The PDK used here is ASAP7 with modified .lib files: the timing, capacitance and power values were changed, while the .lef, .gds and wire RC files are unchanged. All results below are for the modified .lib, and differ from what the original PDK gives.

File: src/rtl/fft_pkg.sv
// Shared definitions for the FFT datapath: sequencer states, FPU opcodes
// and a few float32 bit patterns.
package fft_pkg;

  // Sequencer state encoding for the complex-multiply schedule.
  typedef enum logic [2:0] {
    ST_IDLE = 3'd0,
    ST_M0   = 3'd1,
    ST_M1   = 3'd2,
    ST_M2   = 3'd3,
    ST_M3   = 3'd4,
    ST_S0   = 3'd5,
    ST_S1   = 3'd6,
    ST_DONE = 3'd7
  } state_t;

  // FPU opcodes: bit1 selects the adder, bit0 selects subtract, bit2 unused.
  localparam logic [2:0] FPU_OP_MUL = 3'b000;
  localparam logic [2:0] FPU_OP_ADD = 3'b010;
  localparam logic [2:0] FPU_OP_SUB = 3'b011;

  // Common float32 bit patterns.
  localparam logic [31:0] FP_ZERO = 32'h0000_0000;
  localparam logic [31:0] FP_ONE  = 32'h3F80_0000;

  // Negate a float32 by flipping only its sign bit (+0 becomes -0).
  function automatic logic [31:0] fp_neg(input logic [31:0] x);
    return {~x[31], x[30:0]};
  endfunction

endpackage

File: src/rtl/fpu_cmul_seq.sv
// Complex multiply sequencer: P = A x B (or A x conj(B)) computed with four
// multiplies and two add/sub operations on one external, time-shared FPU.
module fpu_cmul_seq
  import fft_pkg::*;
#(
  parameter int OP_WAIT = 0,    // extra hold cycles per FPU operation, 0..7
  parameter bit CONJ_B  = 1'b0  // 1: use conj(B) (inverse FFT)
) (
  input  logic        clk,
  input  logic        rst_n,
  input  logic        in_valid,
  output logic        in_ready,
  input  logic [31:0] a_re,
  input  logic [31:0] a_im,
  input  logic [31:0] b_re,
  input  logic [31:0] b_im,
  output logic        out_valid,
  input  logic        out_ready,
  output logic [31:0] p_re,
  output logic [31:0] p_im,
  output logic [31:0] fpu_in1,
  output logic [31:0] fpu_in2,
  output logic        fpu_en,
  output logic [2:0]  fpu_opcode,
  input  logic [31:0] fpu_out
);

  state_t      state_reg, state_next;
  logic [2:0]  wait_cnt_reg;
  logic        step_done;
  logic [31:0] a_re_reg, a_im_reg, b_re_reg, b_im_reg;
  logic [31:0] t0_reg, t1_reg, t2_reg, t3_reg;

  // The FPU result is taken on the last cycle of each operation.
  assign step_done = (wait_cnt_reg == 3'(OP_WAIT));

  // Next-state and FPU drive: operands/opcode come straight from registers.
  always_comb begin
    state_next = state_reg;
    in_ready   = 1'b0;
    out_valid  = 1'b0;
    fpu_en     = 1'b0;
    fpu_opcode = FPU_OP_MUL;
    fpu_in1    = FP_ZERO;
    fpu_in2    = FP_ZERO;
    case (state_reg)
      ST_IDLE: begin
        in_ready = 1'b1;
        if (in_valid) state_next = ST_M0;
      end
      ST_M0: begin
        fpu_en  = 1'b1;
        fpu_in1 = a_re_reg;
        fpu_in2 = b_re_reg;
        if (step_done) state_next = ST_M1;
      end
      ST_M1: begin
        fpu_en  = 1'b1;
        fpu_in1 = a_im_reg;
        fpu_in2 = b_im_reg;
        if (step_done) state_next = ST_M2;
      end
      ST_M2: begin
        fpu_en  = 1'b1;
        fpu_in1 = a_re_reg;
        fpu_in2 = b_im_reg;
        if (step_done) state_next = ST_M3;
      end
      ST_M3: begin
        fpu_en  = 1'b1;
        fpu_in1 = a_im_reg;
        fpu_in2 = b_re_reg;
        if (step_done) state_next = ST_S0;
      end
      ST_S0: begin
        fpu_en     = 1'b1;
        fpu_opcode = FPU_OP_SUB;
        fpu_in1    = t0_reg;
        fpu_in2    = t1_reg;
        if (step_done) state_next = ST_S1;
      end
      ST_S1: begin
        fpu_en     = 1'b1;
        fpu_opcode = FPU_OP_ADD;
        fpu_in1    = t2_reg;
        fpu_in2    = t3_reg;
        if (step_done) state_next = ST_DONE;
      end
      ST_DONE: begin
        out_valid = 1'b1;
        if (out_ready) state_next = ST_IDLE;
      end
      default: state_next = ST_IDLE;
    endcase
  end

  // State register; reset aborts any operation in flight.
  always_ff @(posedge clk or negedge rst_n) begin
    if (!rst_n) state_reg <= ST_IDLE;
    else        state_reg <= state_next;
  end

  // Operand latch, wait counter and capture of each FPU result.
  always_ff @(posedge clk or negedge rst_n) begin
    if (!rst_n) begin
      wait_cnt_reg <= 3'd0;
      a_re_reg     <= FP_ZERO;
      a_im_reg     <= FP_ZERO;
      b_re_reg     <= FP_ZERO;
      b_im_reg     <= FP_ZERO;
      t0_reg       <= FP_ZERO;
      t1_reg       <= FP_ZERO;
      t2_reg       <= FP_ZERO;
      t3_reg       <= FP_ZERO;
      p_re         <= FP_ZERO;
      p_im         <= FP_ZERO;
    end else begin
      if (state_reg == ST_IDLE && in_valid) begin
        a_re_reg <= a_re;
        a_im_reg <= a_im;
        b_re_reg <= b_re;
        b_im_reg <= CONJ_B ? fp_neg(b_im) : b_im;
      end
      if (fpu_en) begin
        if (step_done) begin
          wait_cnt_reg <= 3'd0;
          case (state_reg)
            ST_M0:   t0_reg <= fpu_out;
            ST_M1:   t1_reg <= fpu_out;
            ST_M2:   t2_reg <= fpu_out;
            ST_M3:   t3_reg <= fpu_out;
            ST_S0:   p_re   <= fpu_out;
            ST_S1:   p_im   <= fpu_out;
            default: ;
          endcase
        end else begin
          wait_cnt_reg <= wait_cnt_reg + 3'd1;
        end
      end
    end
  end

endmodule

File: config.mk
export PLATFORM = asap7
export DESIGN_NAME = fpu_cmul_seq
export DESIGN_NICKNAME = d
export VERILOG_FILES = /design/src/rtl/fft_pkg.sv /design/src/rtl/fpu_cmul_seq.sv
export SDC_FILE = /design/constraint.sdc
export NUM_CORES = 1
export LEC_CHECK = 0
export ABC_AREA = 0
export BC_NLDM_LIB_FILES = /design/modified/asap7sc7p5t_AO_RVT_FF_nldm_211120.lib /design/modified/asap7sc7p5t_INVBUF_RVT_FF_nldm_220122.lib /design/modified/asap7sc7p5t_OA_RVT_FF_nldm_211120.lib /design/modified/asap7sc7p5t_SIMPLE_RVT_FF_nldm_211120.lib /design/modified/asap7sc7p5t_SEQ_RVT_FF_nldm_220123.lib
export BUFFER_PORTS_ARGS = -buffer_cell BUFx4_ASAP7_75t_R
export CORE_UTILIZATION = 30
export CORNER = BC
export DETAILED_ROUTE_END_ITERATION = 10
export GPL_ROUTABILITY_DRIVEN = 1
export PLACE_DENSITY = 0.59
export SLEW_MARGIN = 25
export SYNTH_ARGS = -nofsm -noshare
export SYNTH_HDL_FRONTEND = slang
export SYNTH_SLANG_ARGS = --single-unit
File: constraint.sdc
# times in ps, capacitances in fF
create_clock -name clk -period 450 [get_ports clk]
set_input_delay 67.5 -clock clk [delete_from_list [all_inputs] [get_ports clk]]
set_output_delay 67.5 -clock clk [all_outputs]
set_load 10 [all_outputs]
File: asap7_excerpts/config.mk
# Some lines of asap7/config.mk
# The design's config.mk overrides what is set with ?=.
export DONT_USE_CELLS          = *x1p*_ASAP7* *xp*_ASAP7*
export DONT_USE_CELLS          += SDF* ICG*
export IO_PLACER_H             ?= M4
export IO_PLACER_V             ?= M5
export MIN_ROUTING_LAYER       ?= M2
export MIN_CLK_ROUTING_LAYER   ?= M4
export MAX_ROUTING_LAYER       ?= M7
File: asap7_excerpts/tech.lef
# Some lines of asap7/lef/asap7_tech_1x_201209.lef
LAYER M1
  TYPE ROUTING ;
  DIRECTION VERTICAL ;
  PITCH 0.036 ;
  WIDTH 0.018 ;
END M1
LAYER M2
  TYPE ROUTING ;
  DIRECTION HORIZONTAL ;
  WIDTH 0.018 ;
  PITCH 0.045 0.036 ;
END M2
LAYER M3
  TYPE ROUTING ;
  DIRECTION VERTICAL ;
  PITCH 0.036 ;
  WIDTH 0.018 ;
END M3
LAYER M4
  TYPE ROUTING ;
  DIRECTION HORIZONTAL ;
  PITCH 0.048 ;
  WIDTH 0.024 ;
END M4
LAYER M5
  TYPE ROUTING ;
  DIRECTION VERTICAL ;
  PITCH 0.048 ;
  WIDTH 0.024 ;
END M5
LAYER M6
  TYPE ROUTING ;
  DIRECTION HORIZONTAL ;
  PITCH 0.064 ;
  WIDTH 0.032 ;
END M6
LAYER M7
  TYPE ROUTING ;
  DIRECTION VERTICAL ;
  PITCH 0.064 ;
  WIDTH 0.032 ;
  TYPE ROUTING ;
  DIRECTION VERTICAL ;
END M7
# Some lines of asap7/lef/asap7sc7p5t_28_R_1x_220121a.lef
SITE asap7sc7p5t
  CLASS CORE ;
  SIZE 0.054 BY 0.270 ;
END asap7sc7p5t
File: asap7_excerpts/setRC.tcl
# Some lines of asap7/setRC.tcl
# Resistance in kohm and capacitance in fF, per um of wire. Final timing uses extracted values instead.
set_layer_rc -layer M2 -resistance 4.62311E-02 -capacitance 1.84542E-01
set_layer_rc -layer M3 -resistance 3.63251E-02 -capacitance 1.53955E-01
set_layer_rc -layer M4 -resistance 2.03083E-02 -capacitance 1.89434E-01
set_layer_rc -layer M5 -resistance 1.93005E-02 -capacitance 1.71593E-01
set_layer_rc -layer M6 -resistance 1.18619E-02 -capacitance 1.76146E-01
set_layer_rc -layer M7 -resistance 1.25311E-02 -capacitance 1.47030E-01
set_wire_rc -signal -resistance 3.23151E-02 -capacitance 1.73323E-01
set_wire_rc -clock -resistance 5.13971E-02 -capacitance 1.44549E-01
File: asap7_excerpts/modified/cells.lib
/* Modified .lib (not the original ASAP7 values) */
/* Excerpt of the modified library that the flow read. Cells: for some kinds of gate, the type with
   the most total area after synthesis of run 1. It also covers part of the worst setup path after
   synthesis of run 1. Delay tables are given for some arcs of that path, cut to the rows and
   columns near its slews and loads. Of an arc's conditions, only those that set its delay on the
   path are kept. Further tables are examples, with their first few index points only. Units and
   nominal conditions, the same in each file, are given once. Everything else is left out. */
/* /design/modified/asap7sc7p5t_AO_RVT_FF_nldm_211120.lib (modified) */
library (asap7sc7p5t_AO_RVT_FF_nldm_211120) {
  delay_model : table_lookup;
  capacitive_load_unit (1,ff);
  leakage_power_unit : "1pW";
  time_unit : "1ps";
  voltage_unit : "1V";
  nom_voltage : 0.77;
  lu_table_template (delay_template_7x7_x1) {
    variable_1 : input_net_transition;
    variable_2 : total_output_net_capacitance;
  }
  power_lut_template (power_template_7x7_x1) {
    variable_1 : input_transition_time;
    variable_2 : total_output_net_capacitance;
  }
  cell (AO21x1_ASAP7_75t_R) {
    area : 0.08748;
    leakage_power () {
      value : 67.2524;
    }
    pin (Y) {
      direction : output;
      function : "(A1 * A2) + (B)";
      max_capacitance : 46.08;
      internal_power () {
        related_pin : "B";
        when : "(!A1 * !A2)";
        rise_power (power_template_7x7_x1) {
          index_1 ("5, 10");
          index_2 ("0.72, 1.44");
          values ( \
            "0.0834572, 0.0873834", \
            "0.0794499, 0.0826807" \
          );
        }
      }
    }
    pin (A1) {
      direction : input;
      capacitance : 0.688209;
      rise_capacitance : 0.688209;
      fall_capacitance : 0.678873;
    }
    pin (A2) {
      direction : input;
      capacitance : 0.703932;
      rise_capacitance : 0.703932;
      fall_capacitance : 0.703741;
    }
    pin (B) {
      direction : input;
      capacitance : 0.704254;
      rise_capacitance : 0.695768;
      fall_capacitance : 0.704254;
    }
  }
  cell (AO221x1_ASAP7_75t_R) {
    area : 0.1458;
    pin (Y) {
      direction : output;
      function : "(A1 * A2) + (B1 * B2) + (C)";
      max_capacitance : 46.08;
      timing () {
        related_pin : "C";
        timing_sense : positive_unate;
        timing_type : combinational;
        when : "(A1 * !A2 * B1 * !B2)";
        cell_fall (delay_template_7x7_x1) {
          index_1 ("5, 10, 20");
          index_2 ("5.76, 11.52, 23.04");
          values ( \
            "32.0442, 44.4954, 68.8375", \
            "33.0756, 45.5323, 69.8642", \
            "35.14, 47.5979, 71.9319" \
          );
        }
      }
    }
    pin (A1) {
      direction : input;
      capacitance : 0.582082;
      rise_capacitance : 0.573737;
      fall_capacitance : 0.582082;
    }
    pin (A2) {
      direction : input;
      capacitance : 0.544135;
      rise_capacitance : 0.540978;
      fall_capacitance : 0.544135;
    }
    pin (B1) {
      direction : input;
      capacitance : 0.633183;
      rise_capacitance : 0.633167;
      fall_capacitance : 0.633183;
    }
    pin (B2) {
      direction : input;
      capacitance : 0.59672;
      rise_capacitance : 0.59672;
      fall_capacitance : 0.591087;
    }
    pin (C) {
      direction : input;
      capacitance : 0.593197;
      rise_capacitance : 0.584624;
      fall_capacitance : 0.593197;
    }
  }
}
/* /design/modified/asap7sc7p5t_INVBUF_RVT_FF_nldm_220122.lib (modified) */
library (asap7sc7p5t_INVBUF_RVT_FF_nldm_211120) {
  lu_table_template (delay_template_7x7_x1) {
    variable_1 : input_net_transition;
    variable_2 : total_output_net_capacitance;
  }
  cell (BUFx2_ASAP7_75t_R) {
    area : 0.0729;
    leakage_power () {
      value : 71.3225;
    }
    pin (Y) {
      direction : output;
      function : "A";
      max_capacitance : 92.16;
      timing () {
        related_pin : "A";
        timing_sense : positive_unate;
        timing_type : combinational;
        cell_rise (delay_template_7x7_x1) {
          index_1 ("20, 40");
          index_2 ("2.88, 5.76, 11.52");
          values ( \
            "20.5642, 24.903, 33.126", \
            "24.575, 28.9281, 37.2295" \
          );
        }
      }
    }
    pin (A) {
      direction : input;
      capacitance : 0.536649;
      rise_capacitance : 0.536649;
      fall_capacitance : 0.536337;
    }
  }
  cell (INVx1_ASAP7_75t_R) {
    area : 0.04374;
    leakage_power () {
      value : 36.204;
    }
    pin (Y) {
      direction : output;
      function : "!A";
      max_capacitance : 46.08;
      timing () {
        related_pin : "A";
        timing_sense : negative_unate;
        timing_type : combinational;
        cell_rise (delay_template_7x7_x1) {
          index_1 ("10, 20");
          index_2 ("0.72, 1.44, 2.88");
          values ( \
            "7.20825, 9.56193, 13.7211", \
            "9.46811, 12.5945, 17.521" \
          );
        }
      }
    }
    pin (A) {
      direction : input;
      capacitance : 0.752088;
      rise_capacitance : 0.752046;
      fall_capacitance : 0.752088;
    }
  }
}
/* /design/modified/asap7sc7p5t_OA_RVT_FF_nldm_211120.lib (modified) */
library (asap7sc7p5t_OA_RVT_FF_nldm_211120) {
  lu_table_template (delay_template_7x7_x1) {
    variable_1 : input_net_transition;
    variable_2 : total_output_net_capacitance;
  }
  cell (OA21x2_ASAP7_75t_R) {
    area : 0.10206;
    leakage_power () {
      value : 101.818;
    }
    pin (Y) {
      direction : output;
      function : "(A1 * B) + (A2 * B)";
      max_capacitance : 92.16;
      timing () {
        related_pin : "B";
        timing_sense : positive_unate;
        timing_type : combinational;
        when : "(A1 * !A2)";
        cell_rise (delay_template_7x7_x1) {
          index_1 ("10, 20, 40");
          index_2 ("1.44, 2.88");
          values ( \
            "19.024, 21.8537", \
            "21.0141, 23.8398", \
            "24.1014, 27.0009" \
          );
        }
      }
    }
    pin (A1) {
      direction : input;
      capacitance : 0.60599;
      rise_capacitance : 0.597918;
      fall_capacitance : 0.60599;
    }
    pin (A2) {
      direction : input;
      capacitance : 0.63552;
      rise_capacitance : 0.63552;
      fall_capacitance : 0.635453;
    }
    pin (B) {
      direction : input;
      capacitance : 0.623595;
      rise_capacitance : 0.623595;
      fall_capacitance : 0.616667;
    }
  }
}
/* /design/modified/asap7sc7p5t_SIMPLE_RVT_FF_nldm_211120.lib (modified) */
library (asap7sc7p5t_SIMPLE_RVT_FF_nldm_250407) {
  lu_table_template (delay_template_7x7) {
    variable_1 : input_net_transition;
    variable_2 : total_output_net_capacitance;
  }
  power_lut_template (power_template_7x7) {
    variable_1 : input_transition_time;
    variable_2 : total_output_net_capacitance;
  }
  cell (AND3x1_ASAP7_75t_R) {
    area : 0.08748;
    cell_leakage_power : 47.0721;
    leakage_power () {
      value : 47.0721;
    }
    pin (Y) {
      direction : output;
      function : "(A * B * C)";
      max_capacitance : 46.08;
      timing () {
        related_pin : "A";
        timing_sense : positive_unate;
        timing_type : combinational;
        cell_rise (delay_template_7x7) {
          index_1 ("5, 10");
          index_2 ("0.72, 1.44");
          values ( \
            "21.9671, 25.5373", \
            "23.7184, 27.2688" \
          );
        }
      }
    }
    pin (A) {
      direction : input;
      capacitance : 0.659855;
      rise_capacitance : 0.658946;
      fall_capacitance : 0.659855;
    }
    pin (B) {
      direction : input;
      capacitance : 0.618571;
      rise_capacitance : 0.618571;
      fall_capacitance : 0.607289;
    }
    pin (C) {
      direction : input;
      capacitance : 0.651871;
      rise_capacitance : 0.651871;
      fall_capacitance : 0.639813;
    }
  }
  cell (NAND2x1_ASAP7_75t_R) {
    area : 0.08748;
    cell_leakage_power : 47.4648;
    leakage_power () {
      value : 47.4648;
    }
    pin (Y) {
      direction : output;
      function : "(!A) + (!B)";
      max_capacitance : 46.08;
      timing () {
        related_pin : "A";
        timing_sense : negative_unate;
        timing_type : combinational;
        cell_rise (delay_template_7x7) {
          index_1 ("5, 10, 20");
          index_2 ("0.72, 1.44");
          values ( \
            "8.53043, 10.7329", \
            "10.3334, 12.549", \
            "13.5237, 16.16" \
          );
        }
      }
    }
    pin (A) {
      direction : input;
      capacitance : 0.960292;
      rise_capacitance : 0.960292;
      fall_capacitance : 0.930326;
    }
    pin (B) {
      direction : input;
      capacitance : 0.961689;
      rise_capacitance : 0.960257;
      fall_capacitance : 0.961689;
    }
  }
  cell (NOR2x1_ASAP7_75t_R) {
    area : 0.08748;
    cell_leakage_power : 40.8269;
    leakage_power () {
      value : 40.8269;
    }
    pin (Y) {
      direction : output;
      function : "(!A * !B)";
      max_capacitance : 46.08;
      timing () {
        related_pin : "A";
        timing_sense : negative_unate;
        timing_type : combinational;
        cell_rise (delay_template_7x7) {
          index_1 ("5, 10");
          index_2 ("0.72, 1.44, 2.88");
          values ( \
            "11.8068, 15.094, 21.5234", \
            "13.9276, 17.3197, 23.7812" \
          );
        }
      }
      internal_power () {
        related_pin : "B";
        rise_power (power_template_7x7) {
          index_1 ("5, 10");
          index_2 ("0.72, 1.44, 2.88");
          values ( \
            "0.582777, 0.596245, 0.607077", \
            "0.567803, 0.578972, 0.593691" \
          );
        }
      }
    }
    pin (A) {
      direction : input;
      capacitance : 1.13302;
      rise_capacitance : 1.09486;
      fall_capacitance : 1.13302;
    }
    pin (B) {
      direction : input;
      capacitance : 1.14836;
      rise_capacitance : 1.14836;
      fall_capacitance : 1.14632;
    }
  }
  cell (OR3x1_ASAP7_75t_R) {
    area : 0.08748;
    cell_leakage_power : 60.4296;
    leakage_power () {
      value : 60.4296;
    }
    pin (Y) {
      direction : output;
      function : "(A) + (B) + (C)";
      max_capacitance : 46.08;
      timing () {
        related_pin : "A";
        timing_sense : positive_unate;
        timing_type : combinational;
        cell_rise (delay_template_7x7) {
          index_1 ("5, 10");
          index_2 ("0.72, 1.44");
          values ( \
            "17.0753, 20.633", \
            "19.4807, 23.0429" \
          );
        }
      }
    }
    pin (A) {
      direction : input;
      capacitance : 0.725601;
      rise_capacitance : 0.725601;
      fall_capacitance : 0.724238;
    }
    pin (B) {
      direction : input;
      capacitance : 0.680638;
      rise_capacitance : 0.667621;
      fall_capacitance : 0.680638;
    }
    pin (C) {
      direction : input;
      capacitance : 0.717357;
      rise_capacitance : 0.702811;
      fall_capacitance : 0.717357;
    }
  }
  cell (TIEHIx1_ASAP7_75t_R) {
    area : 0.04374;
    cell_leakage_power : 0.864846;
    leakage_power () {
      value : 0.864846;
    }
    pin (H) {
      direction : output;
      function : "1";
    }
  }
  cell (XOR2x2_ASAP7_75t_R) {
    area : 0.16038;
    cell_leakage_power : 129.33;
    leakage_power () {
      value : 129.33;
    }
    pin (Y) {
      direction : output;
      function : "(A * !B) + (!A * B)";
      max_capacitance : 92.16;
      timing () {
        related_pin : "A";
        timing_sense : non_unate;
        timing_type : combinational;
        cell_rise (delay_template_7x7) {
          index_1 ("5, 10");
          index_2 ("1.44, 2.88, 5.76");
          values ( \
            "21.1238, 23.4879, 27.5124", \
            "22.4656, 24.8335, 28.8571" \
          );
        }
      }
    }
    pin (A) {
      direction : input;
      capacitance : 1.24478;
      rise_capacitance : 1.1484;
      fall_capacitance : 1.24478;
    }
    pin (B) {
      direction : input;
      capacitance : 1.35217;
      rise_capacitance : 1.35217;
      fall_capacitance : 1.344;
    }
  }
}
/* /design/modified/asap7sc7p5t_SEQ_RVT_FF_nldm_220123.lib (modified) */
library (asap7sc7p5t_SEQ_RVT_FF_nldm_220123) {
  lu_table_template (delay_template_7x7) {
    variable_1 : input_net_transition;
    variable_2 : total_output_net_capacitance;
  }
  power_lut_template (passive_power_template_7x1) {
    variable_1 : input_transition_time;
  }
  cell (DFFASRHQNx1_ASAP7_75t_R) {
    area : 0.37908;
    leakage_power () {
      value : 219.272;
    }
    pin (QN) {
      direction : output;
      function : "IQN";
      max_capacitance : 46.08;
      timing () {
        related_pin : "CLK";
        timing_sense : non_unate;
        timing_type : rising_edge;
        cell_fall (delay_template_7x7) {
          index_1 ("5, 10");
          index_2 ("2.88, 5.76");
          values ( \
            "54.2377, 65.4123", \
            "56.0216, 67.1929" \
          );
        }
      }
    }
    pin (CLK) {
      direction : input;
      capacitance : 0.52831;
      rise_capacitance : 0.52831;
      fall_capacitance : 0.528106;
      internal_power () {
        when : "(!D * !RESETN * !SETN * !QN)";
        rise_power (passive_power_template_7x1) {
          index_1 ("5, 10");
          values ( \
            "0.3345, 0.32966" \
          );
        }
      }
    }
    pin (D) {
      direction : input;
      capacitance : 0.6546;
      rise_capacitance : 0.6546;
      fall_capacitance : 0.651537;
    }
    pin (RESETN) {
      direction : input;
      capacitance : 0.843054;
      rise_capacitance : 0.843054;
      fall_capacitance : 0.840318;
    }
    pin (SETN) {
      direction : input;
      capacitance : 1.22268;
      rise_capacitance : 1.22022;
      fall_capacitance : 1.22268;
    }
    ff (IQN,IQNN) {
      clear : "!SETN";
      clocked_on : "CLK";
      next_state : "!D";
      preset : "!RESETN";
    }
  }
}
# results with the modified .lib
---- Word-level counts from Yosys, hierarchy flattened ----
Index checks and enable logic that the tools add are counted.
word-level totals
  flip-flop bits (word level) ............. 326
  latch bits .............................. 0
  memory bits (writable) .................. 0
  ROM bits ................................ 0
  bits of input ports ..................... 164
  output and inout bits ................... 134
  logic and storage cells ................. 59
  memories ................................ 0
operators by class
  add/subtract/negate cells ............... 1
  multiply operators ...................... 0
  div/mod/pow operators ................... 0
  order comparisons ....................... 0
  equality and inequality tests ........... 15
  shift operators ......................... 0
  mux-type cells .......................... 16
  bitwise gates (word level) .............. 0
  reduce and logical (&&, ||, !) cells .... 15
operators by type and width
  operator                                       number
  case mux 32 bit (4 select lines)               2
  2-to-1 mux 3 bit                               9
  case mux 3 bit (8 select lines)                1
  AND reduction 3 bit                            6
  inequality test 2 bit, second input constant   8
  == test 3 bit, second input constant           4
  AND reduction 8 bit                            1
  OR reduction 2 bit                             4
  == test 3 x 2 -> 1 bit, second input constant  2
  zero test 3 bit                                2
  OR reduction 6 bit                             1
  case mux 2 bit (2 select lines)                1
  adder 3 x 1 -> 3 bit, second input constant    1
  == test 3 x 1 -> 1 bit, second input constant  1
  2-to-1 mux 1 bit                               3
  logical AND 1 bit                              1

---- Longest topological paths before layout ----
Gate-level depths: netlist of run 1.
  depth in word-level cells ............... 4
  gate-level depth with buffers ........... 8
  gate-level depth less buffers ........... 4

---- Worst setup path after synthesis of run 1 ----
Ideal clock, no wire load.
  path type ............................... flip-flop to output port
  start point ............................. register state_reg[2]
  end point ............................... output fpu_in2[18]
  arrival time ............................ 231.8 ps
  data required time ...................... 382.5 ps
  slack ................................... 150.7 ps
  cell stages (with the launch flop) ...... 8
  path through ............................ DFFASRHQNx1 BUFx3 INVx1 BUFx2 BUFx2 OA21x2 AOI211x1 AO221x1
on the way
  longest elaborated chain between the ends .. 3
  elaborated cells on any way between the ends .. 9
ends and longest elaborated chain
  item                                                  RTL line             source
  from (decl)                                           fpu_cmul_seq.sv:28   state_t state_reg, state_next;
  from (signal assigned)                                fpu_cmul_seq.sv:100  else state_reg <= state_next;
  == test 3 x 2 -> 1 bit, or another cell as far along  fpu_cmul_seq.sv:46   case (state_reg)
  OR reduction 2 bit (no line)                          -
  case mux 32 bit (4 select lines) (*)                  fpu_cmul_seq.sv:46
  to (decl)                                             fpu_cmul_seq.sv:22   output logic [31:0] fpu_in2,
Every way passes the cells marked *; elsewhere a longest branch is shown, timed or not.

---- Worst setup path in the final report of run 1 ----
  start point ............................. register state_reg[0]
  end point ............................... output fpu_in2[3]
Same word-level chain as after synthesis.

---- Cells and area after synthesis of run 1, for the excerpt's cell types ----
instances and area
  cell              number  total area (um^2)
  DFFASRHQNx1       326     123.580
  NOR2x1            291     25.457
  AO21x1            289     25.282
  AO221x1           63      9.185
  INVx1             198     8.661
  OA21x2            68      6.940
  BUFx2             80      5.832
  NAND2x1           66      5.774
  OR3x1             64      5.599
  AND3x1            35      3.062
  XOR2x2            2       0.321
  TIEHIx1           1       0.044
  other types (22)  104     14.463
  total             1587    234.199

---- Cell delays on the worst setup path before layout of run 1 ----
Ideal clock, no wire load.
start of the path
  path type ............................... flip-flop to output port
  launch clock arrival .................... 0.0 ps
arc by arc
  cell         timing arc  edges       input slew (ps)  fanout  load (fF)  cell delay (ps)
  DFFASRHQNx1  CLK->QN     rise->fall  0.0              5       5.42       62.3
  BUFx3        A->Y        fall->fall  45.1             10      7.24       29.8
  INVx1        A->Y        fall->rise  17.2             5       2.84       16.3
  BUFx2        A->Y        rise->rise  22.3             10      6.15       25.9
  BUFx2        A->Y        rise->rise  22.6             10      6.24       26.1
  OA21x2       B->Y        rise->rise  22.9             1       1.06       20.7
  AOI211x1     B->Y        rise->fall  8.8              1       0.59       6.7
  AO221x1      C->Y        fall->fall  17.5             1       10.00      43.8
at the end point
  arrival time ............................ 231.8 ps
  data required time ...................... 382.5 ps
  slack ................................... 150.7 ps

# results with the modified .lib
==> results of run 1 <==
-- worst max-delay path: stages, from the launching register on --
cell and delay, ps:
DFFASRHQNx1 69, INVx3 36, BUFx6f 31, OA21x2 48, AOI211x1 13, AO221x1 19, BUFx4 27
-- power by group --
part           internal, µW  leakage [µW]  switching, µW
clock                   431       0.00594            413
combinational          1530        0.0703           2640
sequential             1890        0.0434            440
total                  3840         0.120           3500
-- metal layers --
metal / share of wire / GRT usage
M2: 0.41 / 0.2050
M3: 0.45 / 0.1527
M4: 0.097 / 0.01981
M5: 0.043 / 0.02186
M6: 0 / 0
M7: 0 / 0
-- logic make-up (layout without fill, tap and decap cells) --
family	after synthesis	after routing	share of synthesized area
buffers and inverters	324	598	0.08566
and+or+nand+nor	472	472	0.1784
other	2	327	0.0003735
xor gates and xnor gates	3	3	0.002054
AOI/OAI and AO/OA	460	460	0.2058
DFF	326	326	0.5277
-- through the flow --
stage	cell area, µm²	std cells
after global placement	279.2	2377
after global routing	289.0	2444
final	289.0	2444
after floorplan	248.4	1912
after detailed placement	279.2	2377
after CTS	288.9	2443
-- worst max-delay path by stage --
stage,depth (start not counted),endpoint,startpoint
2_1_floorplan,7,fpu_in2[18],state_reg[2]
3_3_place_gp,4,fpu_in1[31],state_reg[0]
3_5_place_dp,4,fpu_in1[31],state_reg[0]
4_1_cts,4,fpu_in1[31],state_reg[0]
5_1_grt,6,fpu_in2[3],state_reg[0]
6_report,6,fpu_in2[3],state_reg[0]
-- synthesized netlist by cell type (2+ instances only) --
library cell	number	area share
AND2x2	8	0.0030
AND3x1	35	0.013
AND4x1	2	0.00087
AO21x1	289	0.11
AO221x1	63	0.039
AO22x1	2	0.0011
AOI211x1	32	0.024
BUFx12f	2	0.0022
BUFx2	80	0.025
BUFx3	16	0.0060
BUFx4f	13	0.0065
BUFx5	2	0.0010
BUFx6f	13	0.0081
DFFASRHQNx1	326	0.53
INVx1	198	0.037
NAND2x1	66	0.025
NOR2x1	291	0.11
OA21x2	68	0.030
OAI22x1	2	0.0012
OR3x1	64	0.024
XOR2x2	2	0.0014
-- layout make-up --
class	instances	area [µm²]	share of cell area
multi-input cells	935	90.79	0.3142
clock inverters	8	0.5832	0.002018
clock buffers	27	6.867	0.02376
tie cells	327	14.30	0.04950
well taps	258	7.523	0.02603
flip-flops and latches	326	123.6	0.4276
inverters	198	8.704	0.03012
repair buffers	365	36.63	0.1267
-- what timing repair did --
action                                  CTS  global route
setup buffers                             0             1
hold endpoints to repair                 34             0
endpoints found under the setup margin    0            16
hold buffers                             31             0
==> qor.csv, run 1 <==
stage,metric,value,unit
setup_path,crit_path_start_kind,flip-flop,
worst_hold_path,min_path_type,primary input to flip-flop,
timing,period_minus_slack,443.0,ps
setup_path,r2r_cells,6,
synthesis,synth_warnings,1,
grt,grt_max_degree,80,
clock_network,root_buffer,BUFx8,
clock_network,cts_buffers,21,
grt,first_global_vias,15480,
cells_and_area,nFillCells,3725,
clock_network,clk_latency,73,ps
clock_network,cts.clk_slew.worst_paths,15,ps
route,drc,0,
route,drtPass1Iterations,4,
synthesis,synth_area_per_cell,0.1476,µm²
clock_network,cts_resized,0,
route,drt-initial-drc-count,445,
placement,portBuffers,296,
setup_path,path_max_fanout,50,
route,wl_per_cell,2.535,µm
timing,rsz0062_at_grt,no,
die,row_count,103,
clock_network,cts_num_sinks,326,
setup_path,r2r_start,state_reg[0],
timing,fmax,2257,MHz
cells_and_area,num_antenna_cells,0,
clock_network,htreeDepth,1,
placement,hpwlAfterDp,4.278,mm
setup_path,arrival,376,ps
synthesis,netlist_area,234.2,µm²
timing,final.setup.worst_slack,6.951,ps
route,wl_m2,2.545,mm
placement,place_ws,95.55,ps
die,die_h,29.94,µm
pwr,power,7340,µW
synthesis,ys_types,34,
setup_path,cp.required,383,ps
die,io-pin-count,298,
worst_hold_path,holdPathStages,2,
timing,worstMarginPinSlew,206.6,ps
setup_path,r2r-end,a_im_reg[0],
synthesis,synthFlopType,DFFASRHQNx1,
route,viasPerCell,6.939,
worst_hold_path,min_to,a_re_reg[26],
setup_path,path_class,flip-flop to primary output,
grt,grt_usage,0.08106,
cells_and_area,final_cell_mix,"DFFASRHQNx1 (326), TIEHIx1 (326), BUFx4 (295)",
timing,setup_tns,0,ps
die,fp.coreArea,774.9,µm²
clock_network,cts_tree,built,
cells_and_area,areaGrowthSynthToFinish,23.39,%
die,die_w,29.94,µm
route,wl_m4,598,µm
setup_path,worstSetupEndpointType,primary output,
die,die_area,896.4,µm²
timing,finalHoldViolCount,0,
timing,slew_violations,0,
worst_hold_path,hp-start,a_re[26],
grt,grt_pass1_wl,9.203,mm
timing,setup_viol,0,
synthesis,ys_ff_latch,326,
timing,max-slew-margin-rel,0.3543,
cells_and_area,final_util,0.3729,
grt,overflow,0,
timing,finalCritPeriodShare,0.9846,
timing,hold_ws,7.324,ps
cells_and_area,nets,2338,
cells_and_area,drive_gt1_frac,0.2242,
route,postRouteAntennaNets,0,
pwr,p_leak,0.1197,µW
timing,finClkSkew,8.292,ps
pwr,ir_drop,0.009134,V
route,routed_wl,6.195,mm
pwr,powerDensity,25400,mW/mm²
outcome,status,completed,
route,via_count,16960,
synthesis,synth_seq_area_share,0.5277,
route,wl_m3,2.781,mm
clock_network,ctsLongestPathBuffers,3,
flow_run,maxCapViolations,0,
die,initial_core_util,0.3022,
setup_path,reg2reg_slack,104,ps
synthesis,netlist_instances,1587,
placement,routabilityCongestion,0.5532,
synthesis,async_flop_share,1.000,
No activity file was read; power rests on OpenSTA's default activity.
==> run 2: changes to the inputs <==
--- a/config.mk
+++ b/config.mk
@@ -12,7 +12,7 @@
 export CORNER = BC
 export DETAILED_ROUTE_END_ITERATION = 10
 export GPL_ROUTABILITY_DRIVEN = 1
-export PLACE_DENSITY = 0.59
+export PLACE_DENSITY = 0.48
 export SLEW_MARGIN = 25
 export SYNTH_ARGS = -nofsm -noshare
 export SYNTH_HDL_FRONTEND = slang
# results with the modified .lib
==> run 2 against run 1 <==
Net effect:
- design area fell by 0.67%
- die area stayed put
- via count down 2.1%
- critical endpoint unchanged
- total power fell by 0.17%
- count of clock-buffer cells in the layout decreased by 2
- sequential share of layout area rose by 0.29 points
- first-iteration DRC count grew 11%
- global-route usage hardly changed
- register-to-register slack improved by 8 ps
- largest power group unchanged
- fmax increased by 2.0%
- routed wire length increased by 0.76%
==> qor.csv, run 2 (synthesized netlist as in run 1, its figures left out) <==
stage,metric,value,unit,change
timing,fmax,2303,MHz,was 2257 MHz
timing,slew_violations,0,,unchanged
grt,grt_pass1_wl,9.215,mm,was 9.203 mm
timing,setup_tns,0,ps,unchanged
clock_network,postCtsSetupRepairBufs,0,,unchanged
die,initial_core_util,0.3022,,unchanged
pwr,p_leak,0.1188,µW,was 0.1197 µW
route,viasPerCell,6.866,,was 6.939
placement,portBuffers,296,,unchanged
route,drtPass1Iterations,4,,unchanged
clock_network,htreeDepth,1,,unchanged
cells_and_area,nets,2309,,was 2338
outcome,status,completed,,unchanged
route,via_count,16600,,was 16960
die,io-pin-count,298,,unchanged
pwr,powerDensity,25530,mW/mm²,was 25400 mW/mm²
clock_network,cts_num_sinks,326,,unchanged
timing,finClkSkew,6.195,ps,was 8.292 ps
worst_hold_path,min_path_type,primary input to flip-flop,,unchanged
die,row_count,103,,unchanged
grt,overflow,0,,unchanged
timing,final.setup.worst_slack,15.84,ps,was 6.951 ps
timing,max-slew-margin-rel,0.3097,,was 0.3543
setup_path,worstSetupEndpointType,primary output,,unchanged
placement,place_ws,92.74,ps,was 95.55 ps
route,drc,0,,unchanged
route,routed_wl,6.242,mm,was 6.195 mm
cells_and_area,drive_gt1_frac,0.2145,,was 0.2242
setup_path,path_max_fanout,41,,was 50
setup_path,arrival,367,ps,was 376 ps
placement,hpwlAfterDp,4.333,mm,was 4.278 mm
setup_path,cp.required,383,ps,about the same
timing,period_minus_slack,434.2,ps,was 443.0 ps
clock_network,root_buffer,BUFx8,,unchanged
grt,grt_max_degree,108,,was 80
timing,finalCritPeriodShare,0.9648,,was 0.9846
cells_and_area,fin_cells,2417,,was 2444
placement,dp_cells,2376,,was 2377
grt,grt_usage,0.08152,,was 0.08106
die,fp.coreArea,774.9,µm²,unchanged
cells_and_area,areaGrowthSynthToFinish,22.57,%,was 23.39%
setup_path,path_class,flip-flop to primary output,,unchanged
timing,worstMarginPinSlew,220.9,ps,was 206.6 ps
timing,rsz0062_at_grt,no,,unchanged
clock_network,ctsLongestPathBuffers,3,,unchanged
placement,routabilityCongestion,0.5395,,was 0.5532
route,drt-initial-drc-count,496,,was 445
cells_and_area,num_antenna_cells,0,,unchanged
clock_network,cts_buffers,21,,unchanged
die,die_w,29.94,µm,unchanged
route,postRouteAntennaNets,0,,unchanged
die,die_area,896.4,µm²,unchanged
grt,first_global_vias,14940,,was 15480
clock_network,cts_tree,built,,unchanged
die,die_h,29.94,µm,unchanged
pwr,power,7328,µW,was 7340 µW
flow_run,maxCapViolations,0,,unchanged
timing,setup_viol,0,,unchanged
clock_network,cts.clk_slew.worst_paths,16,ps,was 15 ps
clock_network,clk_latency,72,ps,was 73 ps
cells_and_area,final_cell_mix,"DFFASRHQNx1 (326), TIEHIx1 (326), BUFx4 (296)",,"was DFFASRHQNx1 (326), TIEHIx1 (326), BUFx4 (295)"
route,wl_per_cell,2.583,µm,was 2.535 µm
timing,finalHoldViolCount,0,,unchanged
pwr,ir_drop,0.008922,V,was 0.009134 V
setup_path,crit_path_start_kind,flip-flop,,unchanged
-- run 2: cell types whose count changed in the layout (fill, tap and decap cells not counted) --
cell	change
INVx3	-1
BUFx6f	-1
BUFx3	-2
BUFx16f	+1
BUFx4f	-2
BUFx2	-28
BUFx4	+1
INVx4	+1
INVx2	+4
-- run 2: timing repair --
item,in CTS,in global routing
endpoints found under the hold margin,7,0
hold buffers,3,0
endpoints found under the setup margin,0,6
gates resized for setup,0,1
-- run 2: per-stage QoR --
step | hold slack, ps | util | cell area, µm²
floorplan | 47.89 | - | 248.4
global placement | 55.34 | 0.3601 | 279.0
detailed placement | 55.01 | 0.3601 | 279.0
CTS | 0.1173 | 0.3700 | 286.7
global route | 0.2382 | 0.3704 | 287.1
finish | 6.379 | 0.3704 | 287.1
-- run 2: path summary, 6_finish.rpt --
path / slack [ps] / startpoint / cells past startpoint / end
setup / recovery: 16 / state_reg[0] / 5 / fpu_in2[3]
hold / removal: 6 / b_re[17] / 2 / b_re_reg[17]
setup reg to reg: 112 / state_reg[2] / 6 / t1_reg[6]
hold reg to reg: 55 / p_im[9] / 2 / p_im[9]
max in group asynchronous: 276 / rst_n / 4 / b_re_reg[27]
min in group asynchronous: 8 / rst_n / 2 / a_re_reg[5]
-- run 2: final cells by class --
type,count,area [µm²]
clock inverters,12,0.8311
multi-input cells,935,90.79
inverters,198,8.704
tie cells,327,14.30
well taps,258,7.523
clock buffers,25,6.634
flip-flops and latches,326,123.6
repair buffers,336,34.69
fillers,3802,487.8
-- run 2: worst max-delay path: stages (launching register included) --
cell and delay (ps):
DFFASRHQNx1 62, BUFx4 55, AND2x2 38, OA21x2 50, AO221x1 35, BUFx4 28
-- run 2: power by group --
group / internal [µW] / switching (µW) / leakage (µW)
Combinational: 1520 / 2640 / 0.0694
Sequential: 1890 / 439 / 0.0434
Clock: 422 / 420 / 0.00596
Total: 3830 / 3500 / 0.119
-- run 2: metal layers --
metal  wire length [µm]  global-route usage
M7                    0                   0
M3                 2762              0.1489
M6                    0                   0
M4                  501             0.02020
M5                  218             0.01930
M2                 2759              0.2140
==> run 3: changes to the inputs <==
--- a/config.mk
+++ b/config.mk
@@ -7,12 +7,12 @@
 export LEC_CHECK = 0
 export ABC_AREA = 0
 export BC_NLDM_LIB_FILES = /design/modified/asap7sc7p5t_AO_RVT_FF_nldm_211120.lib /design/modified/asap7sc7p5t_INVBUF_RVT_FF_nldm_220122.lib /design/modified/asap7sc7p5t_OA_RVT_FF_nldm_211120.lib /design/modified/asap7sc7p5t_SIMPLE_RVT_FF_nldm_211120.lib /design/modified/asap7sc7p5t_SEQ_RVT_FF_nldm_220123.lib
-export BUFFER_PORTS_ARGS = -buffer_cell BUFx4_ASAP7_75t_R
-export CORE_UTILIZATION = 30
+export BUFFER_PORTS_ARGS = -buffer_cell BUFx2_ASAP7_75t_R
+export CORE_UTILIZATION = 55
 export CORNER = BC
 export DETAILED_ROUTE_END_ITERATION = 10
-export GPL_ROUTABILITY_DRIVEN = 1
-export PLACE_DENSITY = 0.48
+export GPL_ROUTABILITY_DRIVEN = 0
+export PLACE_DENSITY = 0.77
 export SLEW_MARGIN = 25
 export SYNTH_ARGS = -nofsm -noshare
 export SYNTH_HDL_FRONTEND = slang
# results with the modified .lib
==> run 3 against run 2 <==
Net effect:
- worst hold slack lost 3.1 ps
- critical path depth unchanged
- design area shrank 0.16%
- final cell count rose by 2.2%
- fmax up 0.48%
- clock power grew 6.7%
- largest power group unchanged
==> qor.csv, run 3 (synthesized netlist as in run 1, its figures left out) <==
stage,metric,value,unit,change
cells_and_area,num_antenna_cells,0,,unchanged
timing,fmax,2314,MHz,was 2303 MHz
setup_path,slowest_stage,AND2x2,,was DFFASRHQNx1
pwr,p_leak,0.1159,µW,was 0.1188 µW
die,die_area,512.3,µm²,was 896.4 µm²
die,initial_core_util,0.5547,,was 0.3022
pwr,ir_drop,0.008819,V,was 0.008922 V
clock_network,cts.clk_slew.worst_paths,12,ps,was 16 ps
route,via_count,17480,,was 16600
grt,first_global_vias,15770,,was 14940
flow_run,maxCapViolations,0,,unchanged
die,die_h,22.64,µm,was 29.94 µm
timing,rsz0062_at_grt,no,,unchanged
setup_path,crit_path_start_kind,flip-flop,,unchanged
grt,grt_max_degree,120,,was 108
setup_path,crit_path_start,state_reg[0],,unchanged
timing,setup_viol,0,,unchanged
route,postRouteAntennaNets,0,,unchanged
timing,setup_tns,0,ps,unchanged
clock_network,root_buffer,BUFx4,,was BUFx8
grt,grt_pass1_wl,8.543,mm,was 9.215 mm
cells_and_area,nets,2456,,was 2309
placement,place_ws,88.68,ps,was 92.74 ps
setup_path,path_class,flip-flop to primary output,,unchanged
cells_and_area,areaGrowthSynthToFinish,22.37,%,was 22.57%
placement,hpwlAfterDp,3.798,mm,was 4.333 mm
setup_path,path_delay_family,simple AND/OR/NAND/NOR gates,,was compound AO/OA/AOI/OAI gates
pwr,powerDensity,25040,mW/mm²,was 25530 mW/mm²
route,wl_per_cell,2.260,µm,was 2.583 µm
clock_network,ctsLongestPathBuffers,3,,unchanged
setup_path,path_max_fanout,42,,was 41
cells_and_area,fin_area,286.6,µm²,was 287.1 µm²
setup_path,path_cells,BUFx6f -> NOR2x1 -> AND2x2 -> AO221x1 -> BUFx2,,was BUFx4 -> AND2x2 -> OA21x2 -> AO221x1 -> BUFx4
cells_and_area,final_common_cell,BUFx2,,
grt,overflow,0,,unchanged
setup_path,arrival,365,ps,was 367 ps
route,routed_wl,5.584,mm,was 6.242 mm
setup_path,slowest_delay,72,ps,was 62 ps
setup_path,path_buf_inv,2,,unchanged
clock_network,cts_buffers,41,,was 21
clock_network,htreeDepth,2,,was 1
setup_path,reg2reg_slack,85,ps,was 112 ps
route,drt-initial-drc-count,547,,was 496
die,row_count,76,,was 103
route,drc,0,,unchanged
timing,worstMarginPinSlew,219.9,ps,was 220.9 ps
worst_hold_path,min_path_type,primary input to asynchronous set/reset pin,,was primary input to flip-flop
timing,finClkSkew,5.410,ps,was 6.195 ps
route,drtPass1Iterations,4,,unchanged
timing,max-slew-margin-rel,0.3128,,was 0.3097
placement,dpl-instance-area,267.3,µm²,was 279.0 µm²
timing,finalCritPeriodShare,0.9602,,was 0.9648
clock_network,clk_latency,78,ps,was 72 ps
cells_and_area,final_util,0.6789,,was 0.3704
clock_network,cts_tree,built,,unchanged
cells_and_area,final_cell_mix,"BUFx2 (437), DFFASRHQNx1 (326), TIEHIx1 (326)",,"was DFFASRHQNx1 (326), TIEHIx1 (326), BUFx4 (296)"
grt,grt_usage,0.1294,,was 0.08152
route,viasPerCell,7.075,,was 6.866
placement,portBuffers,296,,unchanged
timing,slew_violations,0,,unchanged
outcome,status,completed,,unchanged
die,io-pin-count,298,,unchanged
die,fp.coreArea,422.2,µm²,was 774.9 µm²
cells_and_area,drive_gt1_frac,0.2687,,was 0.2145
setup_path,cp.required,383,ps,about the same
clock_network,cts_num_sinks,326,,unchanged
setup_path,worstSetupEndpointType,primary output,,unchanged
timing,period_minus_slack,432.1,ps,was 434.2 ps
timing,finalHoldViolCount,0,,unchanged
pwr,power,7177,µW,was 7328 µW
die,die_w,22.64,µm,was 29.94 µm
timing,final.setup.worst_slack,17.91,ps,was 15.84 ps
setup_path,r2r_start,state_reg[1],,was state_reg[2]
run 3: cell types whose count changed in the layout (fill, tap and decap cells not counted):
| cell | change |
|---|---|
| BUFx3 | -1 |
| BUFx16f | -19 |
| BUFx2 | +431 |
| INVx4 | -3 |
| BUFx4 | -291 |
| BUFx8 | +35 |
| BUFx4f | +8 |
| INVx2 | -1 |
| BUFx6f | +4 |
| INVx3 | -3 |
run 3: metrics by stage:
stage	hold slack, ps	cells
3_5_place_dp	54.90	2267
3_3_place_gp	55.28	2267
2_1_floorplan	47.89	1912
6_report	3.301	2471
4_1_cts	3.035	2465
5_1_grt	0.6968	2471
run 3: area by class of cell:
type | count | area (µm²)
Clock buffer | 65 | 9.156
Clock inverter | 5 | 0.2916
Fill cell | 2099 | 135.6
Inverter | 198 | 8.704
Multi-Input combinational cell | 935 | 90.79
Sequential cell | 326 | 123.6
Tap cell | 152 | 4.432
Tie cell | 327 | 14.30
Timing Repair Buffer | 463 | 35.34
run 3: worst paths after layout:
check	end	cells past startpoint
worst min register to register	p_im[2]	2
max in group asynchronous	p_re[2]	3
worst max-delay path	fpu_in2[5]	5
worst max register to register	p_im[5]	5
worst min-delay path	b_re_reg[24]	2
min in group clk	t1_reg[8]	2
run 3: worst register-to-register path: stages (launching register included):
cell	delay [ps]
DFFASRHQNx1	53
BUFx6f	37
OR5x2	122
BUFx3	54
NAND2x1	61
OA21x2	22
run 3: power by group:
group          switching [µW]  internal, µW  leakage (µW)
clock network             401           498       0.00634
registers                 440          1890        0.0434
logic                    2640          1310        0.0662
run 3: layer usage:
metal	GRT usage	routed length, µm
M2	0.3272	2029
M3	0.2482	2589
M4	0.03191	744
M5	0.03464	221
M6	0	0
M7	0	0
run 3: timing repair:
| item | in CTS | in global routing |
|---|---|---|
| setup endpoints to repair | 0 | 33 |
| gates resized for setup | 0 | 0 |
| hold endpoints to repair | 128 | 4 |
| hold buffers | 128 | 1 |
| setup buffers | 0 | 5 |
